===== src/rtl/except_commit_arbiter.sv =====
`default_nettype none
// ============================================================================
// Module   : except_commit_arbiter
// Purpose  : Writeback exception merge. An older exception carried down the
//            pipeline beats the N_SRC new sources, and the lowest source index
//            wins among the new ones. The winner is held in a trap register
//            until the trap unit acknowledges it. The block also keeps a
//            saturating trap counter and a sticky overlap flag.
// Revision : 1.0 - initial release
// ============================================================================
module except_commit_arbiter #(
   parameter int XLEN  = 64,
   parameter int N_SRC = 4,
   parameter int CNT_W = 16
) (
   input  logic                  clk,
   input  logic                  rst,
   input  logic                  stall,
   input  logic                  flush,
   input  logic                  valid_wb,
   input  logic [XLEN-1:0]       pc_wb,
   input  logic                  except_in_valid,
   input  logic [XLEN-1:0]       except_in_epc,
   input  logic [XLEN-1:0]       except_in_cause,
   input  logic [XLEN-1:0]       except_in_tval,
   input  logic [N_SRC-1:0]      src_valid,
   input  logic [N_SRC*XLEN-1:0] src_cause,
   input  logic [N_SRC*XLEN-1:0] src_tval,
   input  logic                  trap_ack,
   output logic                  except_happen_wb,
   output logic                  trap_valid,
   output logic [XLEN-1:0]       trap_epc,
   output logic [XLEN-1:0]       trap_cause,
   output logic [XLEN-1:0]       trap_tval,
   output logic                  stall_req,
   output logic [CNT_W-1:0]      exc_count,
   output logic                  err_overlap
);

   typedef enum logic [0:0] {
      ST_IDLE    = 1'b0,
      ST_PENDING = 1'b1
   } state_t;

   state_t             state_q;
   logic               trap_valid_q;
   logic [XLEN-1:0]    trap_epc_q;
   logic [XLEN-1:0]    trap_cause_q;
   logic [XLEN-1:0]    trap_tval_q;
   logic [CNT_W-1:0]   exc_count_q;
   logic               err_overlap_q;

   logic               w_src_any;
   logic [XLEN-1:0]    w_src_cause;
   logic [XLEN-1:0]    w_src_tval;
   logic               cand_valid_d;
   logic [XLEN-1:0]    cand_epc_d;
   logic [XLEN-1:0]    cand_cause_d;
   logic [XLEN-1:0]    cand_tval_d;

   // Pick the lowest-index active source; scanning downward lets index 0 win.
   always_comb begin
      w_src_any   = |src_valid;
      w_src_cause = '0;
      w_src_tval  = '0;
      for (int i = N_SRC - 1; i >= 0; i--) begin
         if (src_valid[i]) begin
            w_src_cause = src_cause[i*XLEN +: XLEN];
            w_src_tval  = src_tval[i*XLEN +: XLEN];
         end
      end
   end

   // Merge: the older exception always wins. New sources count only when the slot is valid.
   always_comb begin
      cand_valid_d = except_in_valid | (valid_wb & w_src_any);
      cand_epc_d   = except_in_valid ? except_in_epc   : pc_wb;
      cand_cause_d = except_in_valid ? except_in_cause : w_src_cause;
      cand_tval_d  = except_in_valid ? except_in_tval  : w_src_tval;
   end

   // A new exception is reported regardless of trap state; a flush squashes it.
   always_comb begin
      except_happen_wb = valid_wb & w_src_any & ~except_in_valid & ~flush;
   end

   // Trap FSM: capture in IDLE, hold until ack, and flag any candidate that arrives while busy.
   always_ff @(posedge clk or posedge rst) begin
      if (rst) begin
         state_q       <= ST_IDLE;
         trap_valid_q  <= 1'b0;
         trap_epc_q    <= '0;
         trap_cause_q  <= '0;
         trap_tval_q   <= '0;
         exc_count_q   <= '0;
         err_overlap_q <= 1'b0;
      end else begin
         case (state_q)
            ST_IDLE: begin
               if (!flush && !stall && cand_valid_d) begin
                  state_q      <= ST_PENDING;
                  trap_valid_q <= 1'b1;
                  trap_epc_q   <= cand_epc_d;
                  trap_cause_q <= cand_cause_d;
                  trap_tval_q  <= cand_tval_d;
                  if (exc_count_q != {CNT_W{1'b1}}) begin
                     exc_count_q <= exc_count_q + 1'b1;
                  end
               end
            end
            ST_PENDING: begin
               if (cand_valid_d) begin
                  err_overlap_q <= 1'b1;
               end
               if (trap_ack) begin
                  state_q      <= ST_IDLE;
                  trap_valid_q <= 1'b0;
               end
            end
            default: begin
               state_q      <= ST_IDLE;
               trap_valid_q <= 1'b0;
            end
         endcase
      end
   end

   assign trap_valid  = trap_valid_q;
   assign stall_req   = trap_valid_q;
   assign trap_epc    = trap_epc_q;
   assign trap_cause  = trap_cause_q;
   assign trap_tval   = trap_tval_q;
   assign exc_count   = exc_count_q;
   assign err_overlap = err_overlap_q;

endmodule
`default_nettype wire

===== config.mk =====
export PLATFORM = ihp-sg13g2
export DESIGN_NAME = except_commit_arbiter
export DESIGN_NICKNAME = d
export VERILOG_FILES = /design/src/rtl/except_commit_arbiter.sv
export SDC_FILE = /design/constraint.sdc
export NUM_CORES = 1
export LEC_CHECK = 0
export BUFFER_PORTS_ARGS = -buffer_cell sg13g2_buf_2
export CORE_ASPECT_RATIO = 0.5
export CORE_MARGIN = 17
export CORE_UTILIZATION = 25
export CTS_CLUSTER_SIZE = 5
export DETAILED_ROUTE_END_ITERATION = 10
export SLEW_MARGIN = 20
export SYNTH_ARGS = -nofsm -noshare
export SYNTH_HDL_FRONTEND = slang
export SYNTH_SLANG_ARGS = --single-unit

===== constraint.sdc =====
create_clock -name clk -period 5.85 [get_ports clk]
set_input_delay 1.4625 -clock clk [delete_from_list [all_inputs] [get_ports clk]]
set_output_delay 1.4625 -clock clk [all_outputs]
set_load 0.05 [all_outputs]

# Word level (Yosys, flattened, before mapping)
# Index checks and enable logic that the tools add are counted.
# op_classes
n_bitwise,7
n_mux,17
eq_ne,3
n_reduce_logical,9
addsub,1
# ops
op,n
$mux W64,11
$add A16 B1 Y16 const B,1
$ne A16 B16 Y1 const B,1
$reduce_and A2 Y1,3
$mux W1,4
$ne A2 B2 Y1 const B,2
$pmux W1 S2,2
$reduce_or A4 Y1,1
$and A1 B1 Y1,3
$not A1 Y1,3
$reduce_and A3 Y1,1
$logic_and A1 B1 Y1,2
$logic_not A1 Y1,2
$or A1 B1 Y1,1
# word_totals
wordCells,44
inputBits,779
regBits,211

# Longest topological paths before layout
# logic_depth
depth_word,6
mapped_depth,9
mapped_depth_nobuf,5

# Least setup slack after synthesis
# Ideal clock, no wire load.
# synth_timing
path_kind,in2out
startpoint,input port except_in_valid
endpoint,output port except_happen_wb
path_buffers,4
stages,5
t_arrival_ps,2431
slack_ps,1956
required_ps,4388
path_cell_list,buf_2 buf_2 buf_2 buf_1 nor3_1
# synth_between
elab_chain_len,3
# synth_lines
item,line_no,rtl
"start, declared",22,"input logic except_in_valid,"
$not A1 Y1,84,except_happen_wb = valid_wb & w_src_any & ~except_in_valid & ~flush;
$and A1 B1 Y1 (2 in a row),84,
"end, declared",30,"output logic except_happen_wb,"
# No other way between the ends.

# Worst setup path after layout
# layout_timing
startpoint,input port src_valid[0]
endpoint,output port except_happen_wb
# layout_between
elab_chain_len,4
# layout_lines
item,line_no,rtl
"start, declared",26,"input logic [N_SRC-1:0] src_valid,"
$reduce_or A4 Y1,63,w_src_any = |src_valid;
$and A1 B1 Y1 (3 in a row),84,
# No other way between the ends.

==> run summary <==
outcome: completed
DRC Markers: 0
Seq cells post-synth: 211
critical path peak fanout: 7
buffers added on ports: 990
Max VDD drop: 3184 µV
fin crit period: 3.835 ns
Fin. Hold Viols: 0
Least-Margin Pin Slew: 0.7780 ns
Storage cell area: 10340 µm²
PwrDens: 166.7 nW/µm²
Layout fillers: 6437
Final setup viols: 0
max-slew violation count: 0
total CTS buffers: 52
top sig layer: Metal5
first-pass GRT wire length: 178200 µm
Initial Util: 25.58%
# resized after CTS: 0
Root Buffer: buf_16
HPWL after DPL: 122900 µm
Final Skew: 0.01068 ns
Die Wd: 482.0 µm
Core Region: 98080 µm²
Vias/cell: 6.456
total negative slack: 0 ns
r2r setup slk: 3.99 ns
main area contributors after synthesis: dfrbpq_1 (41%), a221oi_1 (15%), a21oi_1 (7.0%), nor2b_1 (7.0%), a21o_1 (6.5%)
CP Class: in2out
Most used DFF post-synth: dfrbpq_1
Routed Antenna Nets: 0
CP Data Arrival Time: 2.37 ns
Post-CTS Setup Inserts: 0
die area: 124400 µm²
area share of the largest cell type after synthesis: 41.20%
most frequent cells after synthesis: a221oi_1 (256), dfrbpq_1 (211), a21oi_1 (194), nor2b_1 (194), inv_1 (132)
Layout area overhead: 46.94%
Tightest Hold Check Type: reg2reg
vias in the first global route: 18180
Post-Route WL: 137000 µm
die height: 258.0 µm
Distinct cells, synth: 29
drt pass-1 iters: 5
diode count: 0
CTS tree: done
WL Metal2: 63010 µm
RD Place Congestion: 0.6480
Vias: 17810
antenna violations before repair: 4
hold_ws: 0.2829 ns
critical path launch point type: input pin
CTS sink count: 211
Post-Syn Area per Cell: 15.58 µm²
Worst-Skew Late Latency: 0.28 ns
fraction of the cycle the final worst path needs: 65.55%
CTS Hold Bufs: 0
worst path required time: 4.39 ns
io pins: 991
Synth Instances: 1611
Metal3 Wirelength: 66220 µm
syn_nets: 2390
Max Fclk: 260.8 MHz
Tapcell Cnt: 0
Metal4 WL: 5312 µm
worst-case clock buffer depth: 3
Mapped Area: 25090 µm²
Slew HR: 68.97%
count leader, synth: a221oi_1
htree depth: 3
RSZ-0062 raised after global routing: no
share of post-route cells with drive strength above 1: 38.07%
layout net count: 3532
max-fanout violation count: 0
Worst-path clk slew: 0.02 ns
post-detailed-route wirelength per cell: 49.67 µm
Rows: 58
Total GRT Usage: 13.59%
MaxCap Viol Count: 0
leakage: 4051 nW
Synth warnings: 1
1st-iter DRT viols: 1408
largest net degree at the start of global routing: 9
crit end category: output pin
dominant cell type by area after synthesis: dfrbpq_1
grt ovf: 0
Multi-input gate area: 12160 µm²
Seq/Total Area, Yosys: 41.20%
flip-flops by register name, summed over array words and instances (netlist names):
name and flops:
err_overlap 1, trap_epc 64, exc_count 16, state_q 1, trap_cause 64, stall_req 1, trap_tval 64
cells in the final DEF, fill, tap and decap left out, types with 2 or more instances in the layout:
master / n
and2_1: 2
buf_2: 990
buf_1: 283
mux2_1: 3
nand3_1: 4
nor3_1: 2
inv_1: 133
dfrbpq_1: 211
buf_16: 57
nand2_1: 75
or3_1: 129
a21oi_1: 194
nand2b_1: 2
xnor2_1: 9
nor2_1: 2
a21o_1: 129
o21ai_1: 66
and4_1: 6
nand4_1: 3
nor2b_1: 194
a221oi_1: 256
area by class of cell:
type	instances	area share, %
Inverter	132	1.949
Multi-Input combinational cell	1083	32.99
Clock inverter	1	0.01476
Timing Repair Buffer	1273	29.93
Clock buffer	58	7.077
Sequential cell	211	28.04
per-stage QoR:
stage | instance area [µm²] | total power (W) | worst slack (ns) | util [%] | std cells
after floorplan | 25090 | 0.003378 | 0.6055 | - | 1611
after global placement | 34250 | 0.004111 | 1.966 | 34.92 | 2699
after detailed placement | 34250 | 0.004122 | 1.984 | 34.92 | 2699
after CTS | 36870 | 0.006146 | 1.984 | 37.59 | 2758
after global routing | 36870 | 0.006319 | 1.933 | 37.59 | 2758
final | 36870 | 0.006145 | 2.015 | 37.59 | 2758
critical path, stage by stage:
cell and delay, ns:
buf_2 0.13, or4_1 0.32, nand2_1 0.11, nor3_1 0.15, buf_2 0.20
where the power goes:
| group | internal [W] | switching [W] |
|---|---|---|
| registers | 0.00236 | 0.000148 |
| clock network | 0.00143 | 0.000602 |
| logic | 0.000511 | 0.00109 |
| total | 0.00430 | 0.00184 |
metal layers:
metal,vias to the layer above,global-route usage [%]
Metal5,-,0.8440
Metal4,62,0.4475
Metal2,8588,29.03
Metal1,8393,-
Metal3,763,24.37
worst paths after layout:
check,from,end,depth (start not counted)
worst max-delay path,src_valid[0],except_happen_wb,5
worst min-delay path,trap_epc[13],trap_epc[13],2
worst max register to register,state_q,trap_cause[61],9
worst min register to register,trap_epc[13],trap_epc[13],2
max in group asynchronous,rst,trap_cause[39],6
min in group asynchronous,rst,trap_tval[19],2
logic make-up after synthesis:
logic type | Yosys count | share of synthesized area [%]
flops | 211 | 41.20
compound gates | 647 | 30.84
buf+inv | 317 | 10.33
xor+xnor | 10 | 0.5785
simple gates | 423 | 16.84
mux | 3 | 0.2169
Note: power is estimated with default switching activity, not from simulation.
